--- config.mk ---
export PLATFORM = asap7
export DESIGN_NAME = reg_share_arbiter
export DESIGN_NICKNAME = d
export VERILOG_FILES = /design/src/rtl/reg_share_pkg.sv /design/src/rtl/rr_pick.sv /design/src/rtl/reg_share_arbiter.sv
export SDC_FILE = /design/constraint.sdc
export NUM_CORES = 1
export LEC_CHECK = 0
export BUFFER_PORTS_ARGS = -buffer_cell BUFx3_ASAP7_75t_R
export CORE_MARGIN = 1
export CORE_UTILIZATION = 49
export CORNER = BC
export DETAILED_ROUTE_END_ITERATION = 16
export PLACE_DENSITY = 0.78
export RECOVER_POWER = 50
export SYNTH_ARGS = -nofsm -noshare
export SYNTH_HDL_FRONTEND = slang
export SYNTH_SLANG_ARGS = --single-unit
--- constraint.sdc ---
# times in ps, capacitances in fF
create_clock -name clk -period 180 [get_ports clk]
set_clock_uncertainty 5 [all_clocks]
set_input_delay 0 -clock clk [delete_from_list [all_inputs] [get_ports clk]]
set_output_delay 0 -clock clk [all_outputs]
set_load 5 [all_outputs]
--- src/rtl/reg_share_pkg.sv ---
// Shared types and helpers for the shared-flop write arbiter.
// Optional write-check logic in the top is selected by ARB_WRITE_CHECK_EN.
package reg_share_pkg;

   typedef enum logic [1:0] {
      IDLE  = 2'd0,
      WRITE = 2'd1,
      ACK   = 2'd2
   } state_t;

   localparam int unsigned NUM_REQ_DEFAULT = 4;

   // Round-robin pointer width for a given requester count (never below 1 bit).
   function automatic int unsigned ptr_width(input int unsigned n);
      int unsigned w;
      w = (n < 2) ? 32'd1 : 32'($clog2(n));
      return w;
   endfunction

endpackage

--- src/rtl/rr_pick.sv ---
// Combinational rotating-priority encoder: first set req bit at or after ptr.
module rr_pick #(
   parameter int unsigned NUM_REQ = 4,
   parameter int unsigned PTR_W   = 2
) (
   input  logic [NUM_REQ-1:0] req,
   input  logic [PTR_W-1:0]   ptr,
   output logic [PTR_W-1:0]   winner,
   output logic               valid
);

   // ptr + off, wrapped into 0..NUM_REQ-1 (off is always below NUM_REQ).
   function automatic logic [PTR_W-1:0] rot_idx(input logic [PTR_W-1:0] p,
                                                 input int unsigned      off);
      int unsigned s;
      s = 32'(p) + off;
      if (s >= NUM_REQ) s = s - NUM_REQ;
      return PTR_W'(s);
   endfunction

   always_comb begin
      winner = '0;
      valid  = 1'b0;
      for (int unsigned i = 0; i < NUM_REQ; i++) begin
         if (!valid && req[rot_idx(ptr, i)]) begin
            winner = rot_idx(ptr, i);
            valid  = 1'b1;
         end
      end
   end

endmodule

--- src/rtl/reg_share_arbiter.sv ---
// Round-robin arbiter sharing one enabled flop (en/d/q) among NUM_REQ requesters.
// Define ARB_WRITE_CHECK_EN to build the sticky read-back compare on err.
module reg_share_arbiter
   import reg_share_pkg::*;
#(
   parameter int unsigned NUM_REQ = NUM_REQ_DEFAULT
) (
   input  logic               clk,
   input  logic               rst,
   input  logic [NUM_REQ-1:0] req,
   input  logic [NUM_REQ-1:0] wdata,
   input  logic               q_in,
   output logic               en,
   output logic               d,
   output logic [NUM_REQ-1:0] grant,
   output logic [NUM_REQ-1:0] ack,
   output logic               busy,
   output logic               err
);

   localparam int unsigned PTR_W = ptr_width(NUM_REQ);
   localparam logic [NUM_REQ-1:0] ONE_HOT0 = NUM_REQ'(1);
   localparam logic [PTR_W-1:0]   LAST_IDX = PTR_W'(NUM_REQ - 1);

   state_t           state;
   logic [PTR_W-1:0] ptr;
   logic [PTR_W-1:0] owner;
   logic [PTR_W-1:0] pick_w;
   logic             pick_valid;

   rr_pick #(
      .NUM_REQ (NUM_REQ),
      .PTR_W   (PTR_W)
   ) u_pick (
      .req    (req),
      .ptr    (ptr),
      .winner (pick_w),
      .valid  (pick_valid)
   );

   // Arbitration FSM; all flop-facing and requester-facing outputs are registered.
   always_ff @(posedge clk or posedge rst) begin
      if (rst) begin
         state <= IDLE;
         ptr   <= '0;
         owner <= '0;
         en    <= 1'b0;
         d     <= 1'b0;
         grant <= '0;
         ack   <= '0;
         busy  <= 1'b0;
      end else begin
         case (state)
            IDLE: begin
               if (pick_valid) begin
                  state <= WRITE;
                  owner <= pick_w;
                  grant <= ONE_HOT0 << pick_w;
                  en    <= 1'b1;
                  d     <= wdata[pick_w];
                  busy  <= 1'b1;
               end
            end
            WRITE: begin
               state <= ACK;
               en    <= 1'b0;
               ack   <= grant;
            end
            ACK: begin
               state <= IDLE;
               ack   <= '0;
               grant <= '0;
               busy  <= 1'b0;
               ptr   <= (owner == LAST_IDX) ? '0 : owner + PTR_W'(1);
            end
            default: begin
               state <= IDLE;
               en    <= 1'b0;
               ack   <= '0;
               grant <= '0;
               busy  <= 1'b0;
            end
         endcase
      end
   end

`ifdef ARB_WRITE_CHECK_EN
   // q must reflect the written bit by the time the transaction closes.
   always_ff @(posedge clk or posedge rst) begin
      if (rst) begin
         err <= 1'b0;
      end else if (state == ACK && q_in != d) begin
         err <= 1'b1;
      end
   end
`else
   logic unused_q_in;
   assign unused_q_in = q_in;
   assign err         = 1'b0;
`endif

   a_grant_onehot : assert property (@(posedge clk) disable iff (rst) $onehot0(grant));
   a_ack_onehot   : assert property (@(posedge clk) disable iff (rst) $onehot0(ack));
   a_ack_subset   : assert property (@(posedge clk) disable iff (rst) (ack & ~grant) == '0);
   a_en_single    : assert property (@(posedge clk) disable iff (rst) en |=> !en);

endmodule

Word-level counts from Yosys, hierarchy flattened
Cells that the tools add are included.
{"block": "classes", "n_mux": 31, "eq_ne": 4, "order_cmp": 9, "n_bitwise": 2, "n_reduce_logical": 10, "addsub": 8, "n_shift": 1}
{"cell": "$mux 2", "n": 10}
{"cell": "$pmux 4 s2", "n": 2}
{"cell": "$lt 2x3->1 const B", "n": 5}
{"cell": "$bmux 1 s2", "n": 5}
{"cell": "$mux 1", "n": 10}
{"cell": "$ge 3x3->1 const B", "n": 3}
{"cell": "$sub 2x1->2 const B", "n": 4}
{"cell": "$add 2x2->3 const B", "n": 2}
{"cell": "$reduce_and 2->1", "n": 3}
{"cell": "$eq 2x2->1 const B", "n": 2}
{"cell": "$mux 4", "n": 1}
{"cell": "$pmux 1 s2", "n": 2}
{"cell": "$pmux 2 s2", "n": 1}
{"cell": "$shl 1x2->4 const A", "n": 1}
{"cell": "$add 2x1->3 const B", "n": 1}
{"cell": "$ge 2x3->1 const B", "n": 1}
{"cell": "$logic_and 1x1->1", "n": 3}
{"cell": "$logic_not 1->1", "n": 3}
{"cell": "$add 2x1->2 const B", "n": 1}
{"cell": "$eq 2x1->1 const B", "n": 1}
{"cell": "$logic_not 2->1", "n": 1}
{"cell": "$ne 2x2->1 const B", "n": 1}
{"cell": "$not 1->1", "n": 2}
{"block": "totals", "ff_bits": 17, "elab_cells": 73, "out_inout_bits": 12, "in_bits": 11}

Depth between registers and ports, before layout
Gate-level depths: netlist (run 1).
{"block": "logic_depth", "ltp_word": 17, "mapped_depth": 6, "mapped_depth_nobuf": 6}

By module
A second synthesis (run 1) with hierarchy kept.
{"block": "unflattened", "cells_unflattened": 97, "hier_area_um2": 13.807}
{"module": "reg_share_arbiter", "instances": 1, "seq_area_each_um2": 6.444, "cells_each": 82, "area_each_um2": 12.408}
{"module": "rr_pick", "instances": 1, "seq_area_each_um2": 0.000, "cells_each": 15, "area_each_um2": 1.400}

Worst setup path before layout (run 1)
OpenSTA, ideal clock, no wires.
{"block": "synth_timing", "kind": "register to register", "startpoint": "register ptr[1]", "endpoint": "register d", "arrival_time_ps": 165.4, "period_less_slack_ps": 176.4, "setup_ps": 5.9, "stages_incl_launch_ff": 7, "slack_ps": 3.6, "path_buffers": 1, "path_cell_list": "DFFASRHQNx1 BUFx6f AND2x4 AO21x1 AO222x2 OR4x1 OA211x2"}
{"block": "synth_between", "elab_chain_len": 16, "word_cells_on_any_way": 40}
{"item": "start, declared", "line": "reg_share_arbiter.sv:26", "source": "logic [PTR_W-1:0] ptr;"}
{"item": "start signal, assigned", "line": "reg_share_arbiter.sv:74", "source": "ptr <= (owner == LAST_IDX) ? '0 : owner + PTR_W'(1);"}
{"item": "parallel branches: the longest is 16 deep, another holds $add 2x1->3"}
{"item": "end signal, assigned", "line": "reg_share_arbiter.sv:60", "source": "d <= wdata[pick_w];"}
{"item": "end, declared", "line": "reg_share_arbiter.sv:14", "source": "output logic d,"}
Several ways; the timed one is not identified. The select of a mux whose other input is x is not followed.
A chain may end at the register's enable or synchronous reset.

Final worst setup path (run 1)
Ends and elaborated chain as after synthesis.

==> results.toml, run 1 <==
[flow_run]
drv_cap = 0

[global_routing]
gr-usage-all-layers = 0.0582
grt_pass1_vias = 996
overflow = 0
grt_use_m4 = 0.0138
top_usage_layer = "M3"
grt_use_m3 = 0.123
grt_start_max_net_pins = 18
use_m2 = 0.122
grt_pass1_wl_um = 430

[critical_path]
cp.required_ps = 203
path_class = "register to register"
end_kind = "register"
cp-start-kind = "register"
cp.arrival_ps = 208
worstPathMaxFanout = 5

[layout]
nets = 163
final-seq-area_um2 = 6.44
diodes = 0
utilization = 0.669
multiInputGateArea_um2 = 6.55
fillers = 168
drive_gt1_frac = 0.397
syn2layout_area_growth_pct = 26.1

[routing]
wl_per_cell_um = 1.37
antenna_left = 0
drc_errors = 0
drt_pass1_iterations = 3
vias_per_cell = 5.51
drt_iter0_drc = 38
vias = 1042
finalWirelength_um = 258

[clocking]
clock_path_buffers = 2
cts-buffers-inserted = 3
cts.sinks = 17
htreeDepth = 1
cts.clk_slew.worst_paths_ps = 22
cts_resized = 0
cts_root_buf = "BUFx2"
tritoncts = "built"
clock_latency_ps = 32

[timing]
tightest_slew_ps = 103
worst_slack_ps = -4.70
rsz0062_at_grt = "true"
min_period_over_period = 1.03
slew_headroom = 0.679
tns_ps = -7.99
fmaxAchievable_mhz = 5410
slew_viol_final = 0
hold_viol_final = 0
finalSetupViolCount = 3
layout_min_cycle_time_ps = 185

[synth]
yosys_warnings = 1
synth_area_um2 = 14.7
synth_most_common_cell = "INVx1"
ys_top_cells_by_count = "INVx1, DFFASRHQNx1, AO21x1"
syn_avg_cell_area_um2 = 0.137
synth_ff_type = "DFFASRHQNx1"
yosysTopAreaCell = "DFFASRHQNx1"
yosysUniqueCellTypes = 28
async_flop_share = 1.00
synth-seq-cells = 17
synth_seq_area_share = 0.438
syn_inst = 107
synth_area_leaders = "DFFASRHQNx1, AO21x1, OA211x2"
yosysTopAreaCellShare = 0.438

[placed_design]
portBuffers = 20
hpwlAfterDp_um = 212
place.gp.congestion = 0.488

[floorplan]
placeableCoreArea_um2 = 27.7
ios = 23
start_util = 0.531
die_area_um2 = 55.9
num_rows = 19
die_h_um = 7.48
die_w_um = 7.48

[status]
violations = "setup timing"
status = "finished with violations"

[worst_hold_path]
hold_class = "input pin to asynchronous set/reset pin"

[pwr]
p_comb_frac = 0.590
p_int_w = 0.000519
seqPwrFrac = 0.328
p_leak_nw = 8.78
finalPower_w = 0.000897
power.density_nw_per_um2 = 48400
pwr-share-clk = 0.081
peakVddDrop_mv = 19.2
p_switching_w = 0.000378
p_sw_frac = 0.422
==> final cells by class <==
class / count / share of cell area
tie cells: 18 / 0.0425
inverters: 20 / 0.0511
well taps: 38 / 0.0598
repair buffers: 29 / 0.130
clock buffers: 4 / 0.0157
flip-flops and latches: 17 / 0.348
multi-input cells: 63 / 0.353
==> cell families (layout without fill, tap and decap cells) <==
kind of cell	Yosys count	after routing	share of synthesized area
AOI/OAI and AO/OA	34	34	0.254
xor gates and xnor gates	1	1	0.0109
and+or+nand+nor	28	28	0.181
buffers and inverters	25	53	0.110
other	2	18	0.00595
DFF	17	17	0.438
==> routing by layer <==
layer	vias to the layer above	routed length, um
M5	0	8
M4	9	19
M2	562	100
M6	0	0
M1	423	-
M7	-	0
M3	48	130
==> cells in the final DEF (no fill, tap or decap), drive strengths merged <==
cell        n
AND2        5
AND3        4
AO21       12
AO221       2
AO222       1
AOI21       2
BUF        33
DFFASRHQN  17
INV        20
NAND2       8
NOR2        6
OA21        7
OA211       8
OA31        1
OAI21       1
OR2         1
OR3         2
OR4         2
TIEHI      17
TIELO       1
XOR2        1
==> path summary, 6_finish.rpt <==
check,end,slack (ps),startpoint,depth (start not counted)
max,d,-5,ptr[1],6
min,en,7,rst,4
max reg2reg,d,-5,ptr[1],6
min reg2reg,en,42,en,2
max in group asynchronous,ack[2],145,rst,4
min in group clk,d,7,wdata[1],4
==> timing repair <==
item	in CTS	in global routing
hold endpoints to repair	19	0
setup buffers	1	0
hold buffers	5	0
pin swaps	0	2
setup endpoints to repair	3	4
==> state kept, by name, summed over array words and instances, names as in the netlist <==
| signal | cells |
|---|---|
| ack | 4 |
| grant | 4 |
| owner | 2 |
| ptr | 2 |
| state | 2 |
| busy | 1 |
| d | 1 |
| en | 1 |
==> power groups by stage <==
stage	Sequential [W]	Combinational (W)	Clock, W
2_1_floorplan	0.000283	0.000459	0
3_3_place_gp	0.000298	0.000522	0
3_5_place_dp	0.000299	0.000527	0
4_1_cts	0.000294	0.000537	0.0000739
5_1_grt	0.000299	0.000550	0.0000769
6_report	0.000294	0.000530	0.0000729
==> through the flow <==
| stage | hold WS [ps] | setup WS (ps) | instances | area [um^2] |
|---|---|---|---|---|
| after floorplan | 3.49 | 3.63 | 123 | 15.4 |
| after global placement | 19.7 | 0.126 | 179 | 17.8 |
| after detailed placement | 20.4 | -1.11 | 179 | 17.8 |
| after CTS | 7.13 | -3.93 | 189 | 18.6 |
| after global routing | 6.85 | -7.31 | 189 | 18.5 |
| final | 7.11 | -4.70 | 189 | 18.5 |
==> critical path: stages, from the launching register on <==
cell and delay (ps):
DFFASRHQNx1 53, BUFx3 21, NAND2x1 7, AO21x1 17
OA211x2 26, OR4x1 25, OA211x2 25
Note: power is estimated with default switching activity, not from simulation.
==> run 2: changes to the inputs <==
- ABC_AREA: default -> 1
- CORE_ASPECT_RATIO: default -> 2
- CORE_UTILIZATION: 49 -> 35
- PLACE_DENSITY: 0.78 -> 0.59
==> run 2 against run 1 <==
  * The flow still finishes with violations (setup timing)
  * Synthesized area rose by 25%
  * Via count rose by 31%
  * Critical path type unchanged
  * Largest power group unchanged
  * Total power rose by 61%
  * Register-to-register slack got worse by 41 ps
==> results.toml, run 2 <==
[status]
status = "finished with violations"
violations = "setup timing"

[critical_path]
cp.required_ps = 196
slowest_delay_ps = 49
cp_slowest_cell = "DFFASRHQNx1"
end_kind = "register"
path_class = "register to register"
startpoint = "ptr[0]"
worstPathMaxFanout = 7
rr_startpoint = "ptr[0]"
cp-start-kind = "register"
cp.arrival_ps = 242
crit_chain = "BUFx6f -> BUFx12f -> NOR2x2 -> NOR2x1 -> NAND2x1 -> NOR2x1 -> NAND2x1 -> OAI21x1 -> NOR3x1 -> OAI21x1 -> NAND3x1"

[timing]
hold_viol_final = 0
layout_min_cycle_time_ps = 226
slew_headroom = 0.675
slew_viol_final = 0
min_period_over_period = 1.26
finalSetupViolCount = 10
fmaxAchievable_mhz = 4420
tightest_slew_ps = 104
hold_ws_ps = 4.15
rsz0062_at_grt = "true"
worst_slack_ps = -46.0

[synth]
synth_most_common_cell = "INVx1"
synth_area_leaders = "DFFASRHQNx1, NAND2x1, NOR2x1"
synth_seq_area_share = 0.352
async_flop_share = 1.00
yosysTopAreaCellShare = 0.352
yosysUniqueCellTypes = 26
yosys_warnings = 1
syn_inst = 142
synth-seq-cells = 17
synth_ff_type = "DFFASRHQNx1"
ys_top_cells_by_count = "INVx1, NAND2x1, NOR2x1"
syn_avg_cell_area_um2 = 0.129
yosysTopAreaCell = "DFFASRHQNx1"
synth_area_um2 = 18.3

[clocking]
clock_latency_ps = 34
tritoncts = "built"
cts.sinks = 17
cts-buffers-inserted = 3
cts.clk_slew.worst_paths_ps = 24
htreeDepth = 1
cts_root_buf = "BUFx2"
clock_path_buffers = 2

[pwr]
peakVddDrop_mv = 14.8
p_int_w = 0.000710
finalPower_w = 0.00145
p_leak_nw = 13.8
p_sw_frac = 0.509
seqPwrFrac = 0.173
p_switching_w = 0.000735
power.density_nw_per_um2 = 54100
pwr-share-clk = 0.052
p_comb_frac = 0.775

[layout]
final_area_um2 = 26.7
top_regs = "ack: 4 flops, grant: 4 flops"
utilization = 0.527
fillers = 302
drive_gt1_frac = 0.384
syn2layout_area_growth_pct = 45.9
final_cell_mix = "BUFx3, INVx1, NAND2x1"
final_common_cell = "BUFx3"
diodes = 0
nets = 231

[global_routing]
grt_pass1_wl_um = 642
grt_pass1_vias = 1497
gr-usage-all-layers = 0.0579
grt_start_max_net_pins = 18
overflow = 0

[placed_design]
place.gp.congestion = 0.503
hpwlAfterDp_um = 336
dpl_worst_slack_ps = -42.6
portBuffers = 20
detailed_place.area_um2 = 25.0

[floorplan]
die_h_um = 12.2
num_rows = 37
die_w_um = 7.11
ios = 23
die_area_um2 = 87.0
placeableCoreArea_um2 = 50.7
start_util = 0.361

[routing]
vias_per_cell = 4.68
vias = 1370
m3_length_um = 246
drt_pass1_iterations = 2
m2_length_um = 101
highest_layer = "M5"
wl_m4_um = 12
drc_errors = 0
antenna_left = 0
wl_per_cell_um = 1.28
drt_iter0_drc = 7
finalWirelength_um = 376

[worst_hold_path]
hold_class = "input pin to asynchronous set/reset pin"

[flow_run]
drv_cap = 0
[run 2: cell types whose count changed in the layout (fill, tap and decap cells not counted), sizes merged, moves of 5 or more]
cell,change
BUF,+29
NAND2,+16
NOR2,+16
INV,+12
AOI21,+9
AO21,-8
OA211,-8
OAI21,+8
OA21,-6
OAI22,+5
[run 2: per-layer routing]
layer  up-vias  global-route usage
M3          45               0.151
M1         572                   -
M6           0                   0
M5           0              0.0221
M7           -                   0
M4          23             0.00871
M2         730              0.0899
[run 2: critical path: cells and delay by family, from the launching register on]
kind / cells / cell delay, ps
DFF: 1 / 49
buffers and inverters: 2 / 37
and+or+nand+nor: 7 / 92
AOI/OAI and AO/OA: 2 / 27
[run 2: area by class of cell]
cell class	instances	area, um^2	area share
tap	74	2.16	0.0808
timing repair buffer	59	5.23	0.196
inverter	31	1.47	0.0551
multi-input combinational	90	10.3	0.386
clock buffer	3	0.219	0.00819
clock inverter	1	0.0875	0.00328
tie	18	0.787	0.0295
sequential	17	6.44	0.241
[run 2: through the flow]
stage                     cells  setup TNS, ps
after floorplan             158           -352
after global placement      276           -337
after detailed placement    276           -349
after CTS                   292           -370
after global routing        293           -438
final                       293           -367
[run 2: power by group through the flow]
stage	Combinational (W)	Clock [W]	Sequential, W
6_report	0.00112	0.0000755	0.000250
5_1_grt	0.00116	0.0000809	0.000253
4_1_cts	0.00110	0.0000763	0.000250
3_5_place_dp	0.00105	0	0.000255
3_3_place_gp	0.00105	0	0.000253
2_1_floorplan	0.000768	0	0.000263
[run 2: kinds of logic (layout without fill, tap and decap cells)]
family / Yosys count / in the layout / synth area share
and+or+nand+nor: 53 / 53 / 0.299
AOI/OAI and AO/OA: 34 / 34 / 0.221
buffers and inverters: 33 / 94 / 0.0963
DFF: 17 / 17 / 0.352
xor gates and xnor gates: 3 / 3 / 0.0271
other: 2 / 18 / 0.00478
[run 2: path summary, 6_finish.rpt]
path	to	slack (ps)	depth (start not counted)
worst max-delay path	d	-46	11
worst min-delay path	en	4	4
worst max register to register	d	-46	11
worst min register to register	grant[3]	36	1
max in group asynchronous	owner[0]	144	4
min in group clk	d	9	7
[run 2: timing repair]
action                                 CTS  global route
setup buffers                            2             1
hold buffers                            10             0
pin swaps                                6             7
gates resized for setup                  5             4
setup endpoints to repair               10            10
endpoints found under the hold margin   18             0
